===== src/rtl/sdrc_bist_pkg.sv =====
// rtl/sdrc_bist_pkg.sv - shared types and constants for the Wishbone BIST engine
package sdrc_bist_pkg;

  typedef enum logic [2:0] {
    ST_IDLE,
    ST_WAIT_INIT,
    ST_WR,
    ST_WR_GAP,
    ST_RD,
    ST_RD_GAP,
    ST_DONE
  } state_e;

  localparam logic [2:0]  CTI_INC   = 3'b010;
  localparam logic [2:0]  CTI_EOB   = 3'b111;
  localparam logic [31:0] LFSR_POLY = 32'h80200003;

  // Right-shifting Galois step: the bit shifted out folds the taps back in.
  function automatic logic [31:0] lfsr_advance(input logic [31:0] v);
    return v[0] ? ((v >> 1) ^ LFSR_POLY) : (v >> 1);
  endfunction

endpackage


===== src/rtl/sdrc_bist_lfsr.sv =====
// rtl/sdrc_bist_lfsr.sv - 32-bit Galois LFSR pattern source with load and step
module sdrc_bist_lfsr
  import sdrc_bist_pkg::*;
#(
  parameter logic [31:0] SEED = 32'hACE1
) (
  input  logic        clk_i,
  input  logic        rst_n_i,
  input  logic        load_i,
  input  logic        step_i,
  output logic [31:0] value_o
);

  logic [31:0] lfsr_q, lfsr_d;

  always_comb begin
    lfsr_d = lfsr_q;
    if (load_i)      lfsr_d = SEED;
    else if (step_i) lfsr_d = lfsr_advance(lfsr_q);
  end

  always_ff @(posedge clk_i or negedge rst_n_i) begin
    if (!rst_n_i) lfsr_q <= SEED;
    else          lfsr_q <= lfsr_d;
  end

  assign value_o = lfsr_q;

endmodule


===== src/rtl/sdrc_wb_bist.sv =====
// rtl/sdrc_wb_bist.sv - Wishbone burst BIST master: writes LFSR bursts, reads back, compares
module sdrc_wb_bist
  import sdrc_bist_pkg::*;
#(
  parameter int              DW         = 32,
  parameter int              AW         = 26,
  parameter int              BURST_LEN  = 8,
  parameter int              NUM_BURSTS = 16,
  parameter logic [AW-1:0]   BASE_ADDR  = '0,
  parameter logic [31:0]     SEED       = 32'hACE1,
  parameter int              TIMEOUT    = 1023
) (
  input  logic              sys_clk,
  input  logic              RESETN,
  input  logic              start,
  input  logic              sdr_init_done,
  output logic              wb_cyc_o,
  output logic              wb_stb_o,
  output logic              wb_we_o,
  output logic [AW-1:0]     wb_addr_o,
  output logic [DW-1:0]     wb_dat_o,
  output logic [DW/8-1:0]   wb_sel_o,
  output logic [2:0]        wb_cti_o,
  input  logic              wb_ack_i,
  input  logic [DW-1:0]     wb_dat_i,
  output logic              busy,
  output logic              done,
  output logic              pass,
  output logic              timeout,
  output logic [15:0]       err_cnt,
  output logic [AW-1:0]     fail_addr
);

  localparam int            BEAT_W   = (BURST_LEN  > 1) ? $clog2(BURST_LEN)  : 1;
  localparam int            BURST_W  = (NUM_BURSTS > 1) ? $clog2(NUM_BURSTS) : 1;
  localparam int            TMO_W    = $clog2(TIMEOUT + 1);
  localparam logic [AW-1:0] ADDR_INC = AW'(DW / 8);

  state_e             state_q, state_d;
  logic [BEAT_W-1:0]  beat_q, beat_d;
  logic [BURST_W-1:0] burst_q, burst_d;
  logic [AW-1:0]      addr_q, addr_d;
  logic [TMO_W-1:0]   tmo_q, tmo_d;
  logic               busy_q, busy_d;
  logic               done_q, done_d;
  logic               timeout_q, timeout_d;
  logic [15:0]        err_q, err_d;
  logic [AW-1:0]      fail_q, fail_d;
  logic               lfsr_load, lfsr_step;
  logic [31:0]        lfsr_val;
  logic [DW-1:0]      data_word;
  logic               in_burst, last_beat, last_burst;

  sdrc_bist_lfsr #(.SEED(SEED)) u_lfsr (
    .clk_i   (sys_clk),
    .rst_n_i (RESETN),
    .load_i  (lfsr_load),
    .step_i  (lfsr_step),
    .value_o (lfsr_val)
  );

  // Pattern word is the LFSR value replicated (or truncated) across DW.
  for (genvar i = 0; i < DW; i++) begin : g_word
    assign data_word[i] = lfsr_val[i % 32];
  end

  assign in_burst   = (state_q == ST_WR) || (state_q == ST_RD);
  assign last_beat  = (beat_q == BEAT_W'(BURST_LEN - 1));
  assign last_burst = (burst_q == BURST_W'(NUM_BURSTS - 1));

  always_comb begin
    state_d   = state_q;
    beat_d    = beat_q;
    burst_d   = burst_q;
    addr_d    = addr_q;
    busy_d    = busy_q;
    done_d    = done_q;
    timeout_d = timeout_q;
    err_d     = err_q;
    fail_d    = fail_q;
    lfsr_load = 1'b0;
    lfsr_step = 1'b0;
    tmo_d     = (in_burst && !wb_ack_i) ? tmo_q + TMO_W'(1) : '0;

    case (state_q)
      ST_IDLE, ST_DONE: begin
        if (start) begin
          state_d   = ST_WAIT_INIT;
          busy_d    = 1'b1;
          done_d    = 1'b0;
          timeout_d = 1'b0;
          err_d     = '0;
          fail_d    = '0;
          addr_d    = BASE_ADDR;
          beat_d    = '0;
          burst_d   = '0;
          lfsr_load = 1'b1;
        end
      end
      ST_WAIT_INIT: begin
        if (sdr_init_done) state_d = ST_WR;
      end
      ST_WR, ST_RD: begin
        if (wb_ack_i) begin
          lfsr_step = 1'b1;
          addr_d    = addr_q + ADDR_INC;
          if (state_q == ST_RD && wb_dat_i != data_word) begin
            err_d = (err_q == 16'hFFFF) ? err_q : err_q + 16'd1;
            if (err_q == '0) fail_d = addr_q;
          end
          if (last_beat) begin
            beat_d  = '0;
            state_d = (state_q == ST_WR) ? ST_WR_GAP : ST_RD_GAP;
          end else begin
            beat_d = beat_q + BEAT_W'(1);
          end
        end else if (tmo_q == TMO_W'(TIMEOUT - 1)) begin
          state_d   = ST_DONE;
          timeout_d = 1'b1;
          busy_d    = 1'b0;
          done_d    = 1'b1;
        end
      end
      ST_WR_GAP: begin
        if (last_burst) begin
          burst_d   = '0;
          addr_d    = BASE_ADDR;
          lfsr_load = 1'b1;
          state_d   = ST_RD;
        end else begin
          burst_d = burst_q + BURST_W'(1);
          state_d = ST_WR;
        end
      end
      ST_RD_GAP: begin
        if (last_burst) begin
          state_d = ST_DONE;
          busy_d  = 1'b0;
          done_d  = 1'b1;
        end else begin
          burst_d = burst_q + BURST_W'(1);
          state_d = ST_RD;
        end
      end
      default: state_d = ST_IDLE;
    endcase
  end

  always_ff @(posedge sys_clk or negedge RESETN) begin
    if (!RESETN) begin
      state_q   <= ST_IDLE;
      beat_q    <= '0;
      burst_q   <= '0;
      addr_q    <= '0;
      tmo_q     <= '0;
      busy_q    <= 1'b0;
      done_q    <= 1'b0;
      timeout_q <= 1'b0;
      err_q     <= '0;
      fail_q    <= '0;
    end else begin
      state_q   <= state_d;
      beat_q    <= beat_d;
      burst_q   <= burst_d;
      addr_q    <= addr_d;
      tmo_q     <= tmo_d;
      busy_q    <= busy_d;
      done_q    <= done_d;
      timeout_q <= timeout_d;
      err_q     <= err_d;
      fail_q    <= fail_d;
    end
  end

  // Bus strobes decode straight from the state register so reset drops them at once.
  assign wb_cyc_o  = in_burst;
  assign wb_stb_o  = in_burst;
  assign wb_we_o   = (state_q == ST_WR);
  assign wb_addr_o = addr_q;
  assign wb_dat_o  = (state_q == ST_WR) ? data_word : '0;
  assign wb_sel_o  = '1;
  assign wb_cti_o  = !in_burst ? 3'b000 : (last_beat ? CTI_EOB : CTI_INC);

  assign busy      = busy_q;
  assign done      = done_q;
  assign timeout   = timeout_q;
  assign err_cnt   = err_q;
  assign fail_addr = fail_q;
  assign pass      = done_q && (err_q == '0) && !timeout_q;

endmodule


===== config.mk =====
export PLATFORM = ihp-sg13g2
export DESIGN_NAME = sdrc_wb_bist
export DESIGN_NICKNAME = d
export VERILOG_FILES = /design/src/rtl/sdrc_bist_pkg.sv /design/src/rtl/sdrc_bist_lfsr.sv /design/src/rtl/sdrc_wb_bist.sv
export SDC_FILE = /design/constraint.sdc
export NUM_CORES = 1
export LEC_CHECK = 0
export ABC_CLOCK_PERIOD_IN_PS = 1870
export BUFFER_PORTS_ARGS = -buffer_cell sg13g2_buf_1
export CORE_MARGIN = 20
export CORE_UTILIZATION = 55
export CTS_BUF_LIST = sg13g2_buf_8
export CTS_CLUSTER_DIAMETER = 120
export CTS_CLUSTER_SIZE = 6
export DETAILED_ROUTE_END_ITERATION = 6
export GPL_TIMING_DRIVEN = 0
export MAX_ROUTING_LAYER = Metal4
export PLACE_DENSITY_LB_ADDON = 0.15
export SLEW_MARGIN = 5
export SYNTH_ARGS = -nofsm -noshare
export SYNTH_HDL_FRONTEND = slang
export SYNTH_HIERARCHICAL = 1
export SYNTH_SLANG_ARGS = --single-unit

===== constraint.sdc =====
create_clock -name sys_clk -period 1.87 [get_ports sys_clk]
set_input_delay 0.0935 -clock sys_clk [delete_from_list [all_inputs] [get_ports sys_clk]]
set_output_delay 0.0935 -clock sys_clk [all_outputs]
set_load 0.1 [all_outputs]

Word level (Yosys, flattened, before mapping)
Index checks and enable logic that the tools add are counted. Widths: inputs -> output; s select.

Mux-type cells: 53. Equality and inequality tests: 24. Bitwise logic cells: 1. Add/sub/neg operators: 5. Reduce and logical (&&, ||, !) cells: 24.

Operators by type and width (count): $mux 26 (6); $mux 32 (4); $pmux 26 s3 (1); $mux 16 (4); $pmux 26 s2 (1); $mux 3 (12); $ne 32x32->1 (1); $pmux 16 s2 (1); $add 26x3->26 const B (1); $ne 2x2->1 const B (11); $add 16x1->16 const B (1); $eq 16x16->1 const B (1); $logic_not 16->1 (1); $pmux 3 s5 (1); $reduce_and 5->1 (3); $eq 3x3->1 const B (4); $mux 1 (12); $mux 4 (3); $pmux 4 s3 (1); $reduce_and 4->1 (3); $add 10x1->10 const B (1); $eq 10x10->1 const B (1); $mux 10 (1); $reduce_bool 3->1 (3); other kinds (18) (29).

Bits of input ports: 37. Register bits after elaboration: 123. Output and inout bits: 114. Word-level logic and storage cells: 118.

Logic depth before layout (Yosys ltp)
Gate-level depths: netlist of run 1.

Depth in word-level cells: 5. Gate-level depth with buffers: 11. Mapped depth without buffers: 8.

Hierarchy
Netlist of run 1, hierarchy kept.

By module, submodules not included: sdrc_wb_bist (area each 9496.5 sq um, instances 1, cells an instance 623); sdrc_bist_lfsr (area each 2874.0 sq um, instances 1, cells an instance 149).

Least setup slack after synthesis of run 1
OpenSTA, ideal clock, no wires.

Path kind: reg2out. Start: reg state_q[2]. End: out wb_cti_o[2]. Slack: -273 ps. Arrival time: 2050 ps. Path buffers: 3. Cell stages (with the launch flop): 8. Cells stage by stage: dfrbpq_1 -> xnor2_1 -> or2_1 -> buf_2 -> inv_2 -> buf_1 -> and4_1 -> buf_1.

Longest elaborated chain between the ends: 3. Elaborated cells on any way between the ends: 4. Classes of those cells: 2 x eq/ne; 1 x mux; 1 x reduce/logical.

RTL lines: from (decl) (line sdrc_wb_bist.sv:39) `state_e state_q, state_d;`; from (signal assigned) (line sdrc_wb_bist.sv:162) `state_q <= state_d;`; $eq 3x2->1 or $eq 3x3->1 (tied branches) (line sdrc_wb_bist.sv:67) `assign in_burst = (state_q == ST_WR) || (state_q == ST_RD);`; $logic_or 1x1->1 (*) (line sdrc_wb_bist.sv:67); named net wb_cyc_o (line sdrc_wb_bist.sv:17) `output logic wb_cyc_o,`; $mux 3 (*) (line sdrc_wb_bist.sv:182) `assign wb_cti_o = !in_burst ? 3'b000 : (last_beat ? CTI_EOB : CTI_INC);`; to (decl) (line sdrc_wb_bist.sv:23) `output logic [2:0] wb_cti_o,`.

Mark *: on every way through the listed nets, which the timed path passes. The rest lies on a longest branch.

Worst setup path in the final report of run 1
Start: reg state_q[2]. End: reg u_lfsr.lfsr_q[18], in the netlist u_lfsr/value_o[18].

Longest elaborated chain between the ends: 4. Elaborated cells on any way between the ends: 11. Classes of those cells: 4 x eq/ne; 3 x mux; 4 x reduce/logical.

RTL lines: $eq 3x3->1 or $logic_not 3->1 (tied branches) (line sdrc_wb_bist.sv:85) `case (state_q)`; $reduce_or 2->1 (line sdrc_wb_bist.sv:85); $pmux 1 s2 (*) (line sdrc_wb_bist.sv:85); named net lfsr_load (line sdrc_wb_bist.sv:49) `logic lfsr_load, lfsr_step;`; $mux 32 or $reduce_bool 2->1 (tied branches); to (signal assigned) (line sdrc_bist_lfsr.sv:24) `else lfsr_q <= lfsr_d;`; to (decl) (line sdrc_bist_lfsr.sv:14) `logic [31:0] lfsr_q, lfsr_d;`.

Marks and branches as above. A chain may end at the register's enable or synchronous reset.

==> impl_metrics.ini, run 1 <==
[sta]
drv_slew = 0
timing.fmax_ghz = 0.560
setup_violations = 0
hold_viol_final = 0
setup_slack_ns = 0.0845
finalCritPeriodShare_pct = 95.5
clock_skew_ns = 0.00853
min_period_ns = 1.79
finalSetupTns_ns = 0
worstMarginPinSlew_ns = 0.459
slew_headroom_pct = 81.7
drv_fanout = 1

[global_route]
grt_pass1_vias = 6585
grt_pass1_wl_um = 45900
grt_max_degree = 17
antenna_found_initial = 0
grt_overflow_total = 0
grtUsageTotal_pct = 15.2

[clock_tree]
cts_sinks = 119
cts.reportedPaths.clkPinSlew_ns = 0.02
cts_buffers = 49
clock_path_buffers = 3
cts_tree = built
clkLatencyLatePin_ns = 0.30
h-tree-depth = 5
cts_root_buf = buf_8

[outcome]
violations = fanout limit
status = finished with violations

[detailed_routing]
wl_metal3_um = 12800
ant_nets = 0
via_per_inst = 6.27
dr_total_vias = 6619
route.metal4.wl_um = 1410
drt_iter0_drc = 483
dr.pass1.iters = 4
wl_um = 30300
drt-metal2-wl_um = 16000
post-route-drc-count = 0
routedWlPerCell_um = 28.7

[critical_path]
slowest_delay_ns = 0.20
crit_top_cell = buf_2
worstPathMaxFanout = 8
start_kind = flop
critical_path_class = flop to flop
path_cells = buf_2 > buf_1 > nand3b_1 > o21ai_1 > a21o_2 > buf_2 > buf_2 > buf_2 > buf_2 > buf_2 > a21oi_2
end_kind = flop
critical_path_arrival_ns = 1.96
cp_slowest_cell = dfrbpq_1
crit_required_ns = 2.04

[logic_synthesis]
synth_seq_area_share_pct = 47.1
synth.cell_area_um2 = 12400
synth_area_leaders = dfrbpq_1 (47%), nand2_1 (5.7%), xor2_1 (4.9%)
synth_common_cells = dfrbpq_1 (119), nand2_1 (98), nor2_1 (52)
synth_warnings = 4
ys.flop_type = dfrbpq_1
synth_seq_cells = 119
synth_most_common_cell = dfrbpq_1
syn_avg_cell_area_um2 = 16.0
postSynthCellCount = 772
ys_types = 37
synth_top_area_cell = dfrbpq_1
yosysTopAreaCellShare_pct = 47.1

[place]
place_ws_ns = -0.573
placedCellCount = 978
dp_hpwl_um = 22800
globalplace.congestion = 0.697
port_buffers = 140

[floorplanning]
row_count = 38
dieHeight_um = 190
die_w_um = 190
io_pins = 151
taps = 0
die-area_um2 = 36100
coreArea_um2 = 21500
start_util_pct = 57.5

[power]
ir_drop_mv = 16.4
powerDensity_nw_per_um2 = 762
finalPower_uw = 11900
leakagePower_uw = 0.477

[final_layout]
fillCellCount = 997
layoutNonFillerInstCount = 1056
antenna_cells = 0
areaGrowthSynthToFinish_pct = 26.3
nets = 1086
drive_gt1_share_pct = 17.4

[flow_run]
cap_violations = 0

[hold_path]
hold_class = input port to flop
## layout make-up
type	instances	area (um2)	area share [%]
flip-flops and latches	119	5830	37.3
clock inverters	9	49.0	0.313
inverters	30	176	1.13
multi-input cells	555	5690	36.4
plain buffers	64	755	4.83
tie cells	8	58.1	0.371
clock buffers	49	1160	7.39
repair buffers	222	1920	12.3
## metrics by stage
| stage | util [%] | cell area (um2) | hold slack [ns] |
|---|---|---|---|
| after floorplan | - | 12400 | 0.191 |
| after global placement | 62.5 | 13400 | 0.297 |
| after detailed placement | 64.5 | 13900 | 0.302 |
| after CTS | 71.4 | 15400 | 0.112 |
| after global routing | 72.7 | 15600 | 0.115 |
| final | 72.7 | 15600 | 0.122 |
## final timing paths
kind,from,end,slack (ns),cells after the start
min in group asynchronous,RESETN,wb_addr_o[9],0.20,2
hold reg to reg,busy,busy,0.31,1
max in group asynchronous,RESETN,tmo_q[2],0.94,5
setup reg to reg,state_q[2],u_lfsr/value_o[18],0.08,11
setup / recovery,state_q[2],u_lfsr/value_o[18],0.08,11
hold / removal,wb_ack_i,beat_q[1],0.12,5
## layout by cell type, fill, tap and decap left out, types with 5 or more instances in the layout
cell and count:
buf_1 198, dfrbpq_1 118, nand2_1 97, buf_8 57, nor2_1 51, o21ai_1 47, a21oi_1 47, buf_2 44
and2_1 43, xor2_1 42, inv_1 36, nand2b_1 33, buf_4 32, a21o_1 29, a21oi_2 25, nand4_1 24
nand3_1 21, xnor2_1 16, nor4_1 12, nor3_1 12, mux2_1 7, nor4_2 7, nand3b_1 6, or2_1 5
## layer usage
layer / part of all wire, % / GRT usage (%) / vias to the layer above
Metal5: 0 / - / -
Metal4: 4.7 / 0.532 / 0
Metal2: 53 / 28.1 / 3115
Metal3: 42 / 16.6 / 261
Metal1: - / - / 3243
## registers in the layout, summed over array words and instances, names as in the netlist
| register | count |
|---|---|
| beat_q | 3 |
| burst_q | 4 |
| busy | 1 |
| done | 1 |
| err_cnt | 16 |
| fail_addr | 24 |
| state_q | 3 |
| timeout | 1 |
| tmo_q | 10 |
| u_lfsr/value_o | 32 |
| wb_addr_o | 24 |
## worst max-delay path: cells and delay by family (launching register included)
family	cells	cell delay, ns
compound gates	3	0.31
simple gates	1	0.16
flops	1	0.20
buf+inv	7	0.97
## cell families after synthesis
kind of cell           Yosys count  share of synthesized area (%)
buffers and inverters           96                           7.33
other                            2                          0.117
AND/OR/NAND/NOR                334                           24.0
multiplexers                     7                           1.03
flip-flops                     119                           47.1
AO/OA/AOI/OAI                  156                           13.6
XOR/XNOR                        58                           6.81
## power by group
group / switching [uW] / internal, uW
logic: 3140 / 1500
registers: 296 / 4130
clock network: 912 / 1930
## repair_timing
item / in CTS / in global routing
setup endpoints to repair: 96 / 89
hold buffers: 0 / 0
pin swaps: 5 / 4
setup buffers: 14 / 8
gates resized for setup: 60 / 48
No activity file was read; power rests on OpenSTA's default activity.
==> inputs of run 2 (changes only) <==
PLACE_DENSITY = 0.8   (was not set)
PLACE_DENSITY_LB_ADDON = not set   (was 0.15)
==> impl_metrics.ini, run 2 (synthesized netlist as in run 1, its figures left out) <==
[critical_path]
start_kind = flop
end_kind = flop
crit_top_cell = buf_2
worstPathMaxFanout = 8
cp_slowest_cell = dfrbpq_1
r2r-start = state_q[2]
crit_required_ns = 2.04
slowest_delay_ns = 0.21
critical_path_arrival_ns = 1.96
cp-startpoint = state_q[2]
r2r_cells = 11
path_cells = buf_2 > buf_1 > nand3b_1 > o21ai_1 > a21o_2 > buf_1 > buf_4 > buf_2 > buf_2 > buf_2 > a21oi_2
critical_path_class = flop to flop

[clock_tree]
cts_buffers = 49
cts_hold_buf = 0
cts_root_buf = buf_8
cts_tree = built
clock_path_buffers = 3
cts_sinks = 119
cts.reportedPaths.clkPinSlew_ns = 0.02
h-tree-depth = 5
clkLatencyLatePin_ns = 0.30

[power]
powerDensity_nw_per_um2 = 761
ir_drop_mv = 12.1
leakagePower_uw = 0.486

[global_route]
antenna_found_initial = 0
grt_max_degree = 17
grt_overflow_total = 0
grt_pass1_vias = 6437
grt_pass1_wl_um = 45700
grtUsageTotal_pct = 15.1

[place]
globalplace.congestion = 0.716
placedCellCount = 979
place_ws_ns = -0.548
placed_cell_area_um2 = 13900
port_buffers = 140
dp_hpwl_um = 22000

[sta]
timing.fmax_ghz = 0.558
drv_slew = 0
finalCritPeriodShare_pct = 95.9
setup_slack_ns = 0.0772
hold-worst-slack_ns = 0.0841
slew_headroom_pct = 82.0
hold_viol_final = 0
drv_fanout = 1
clock_skew_ns = 0.0106
setup_violations = 0
min_period_ns = 1.79
worstMarginPinSlew_ns = 0.452

[floorplanning]
coreArea_um2 = 21500
taps = 0
row_count = 38
io_pins = 151
dieHeight_um = 190
start_util_pct = 57.5
die-area_um2 = 36100
die_w_um = 190

[final_layout]
layoutNonFillerInstCount = 1052
final_cell_mix = buf_1 (200), dfrbpq_1 (117), nand2_1 (98)
antenna_cells = 0
largest_reg_flops = 32
layout_commonest_cell = buf_1
areaGrowthSynthToFinish_pct = 25.3
final_area_um2 = 15500
fillCellCount = 983
drive_gt1_share_pct = 16.9
nets = 1082

[flow_run]
cap_violations = 0

[detailed_routing]
drt_iter0_drc = 306
routedWlPerCell_um = 28.2
wl_um = 29600
drt-metal2-wl_um = 15400
wl_metal3_um = 13100
route.metal4.wl_um = 1100
dr_total_vias = 6444
post-route-drc-count = 0
via_per_inst = 6.13
ant_nets = 0
dr.pass1.iters = 4

[hold_path]
worstHoldStart = wb_ack_i
whs_path_depth = 5
hold_class = input port to flop

[outcome]
status = finished with violations
violations = fanout limit
run 2: final cells by class:
cell class	count	area [um2]	share of cell area, %
Timing Repair Buffer	218	1810	11.7
Buffer	64	738	4.76
Clock buffer	49	1160	7.46
Multi-Input combinational cell	555	5690	36.7
Tie cell	8	58.1	0.375
Inverter	30	171	1.10
Clock inverter	9	49.0	0.316
Sequential cell	119	5830	37.6
run 2: final timing paths:
path / endpoint / slack [ns]
min in group asynchronous: u_lfsr/value_o[7] / 0.36
min: beat_q[1] / 0.08
max reg2reg: u_lfsr/value_o[6] / 0.08
max: u_lfsr/value_o[6] / 0.08
min reg2reg: burst_q[3] / 0.30
max in group asynchronous: wb_addr_o[21] / 0.92
run 2: what timing repair did:
action	4_1_cts	5_1_grt
endpoints found under the setup margin	90	101
setup buffers	9	8
resized for setup	53	33
pin swaps	5	8
run 2: through the flow:
stage	power (uW)	utilization (%)	setup TNS, ns
floorplan	7660	-	0
global placement	8480	62.5	-149.01
detailed placement	8710	64.5	-18.44
CTS	11700	71.0	-0.0683
global route	12200	72.0	-0.00420
finish	11800	72.0	0
run 2: metal layers:
| layer | part of all wire (%) | vias to the layer above | global-route usage (%) |
|---|---|---|---|
| Metal4 | 3.7 | 0 | 0.198 |
| Metal5 | 0 | - | - |
| Metal1 | - | 3232 | - |
| Metal3 | 44 | 169 | 17.1 |
| Metal2 | 52 | 3043 | 27.5 |
run 2: worst max-delay path, delay by kind of cell, from the launching register on:
kind / cells / cell delay (ns)
flip-flops: 1 / 0.21
AO/OA/AOI/OAI: 3 / 0.32
AND/OR/NAND/NOR: 1 / 0.16
buffers and inverters: 7 / 0.99
run 2: power by group:
part           switching (uW)  internal (uW)
combinational            3110           1420
clock                     926           1930
sequential                278           4130
total                    4310           7480
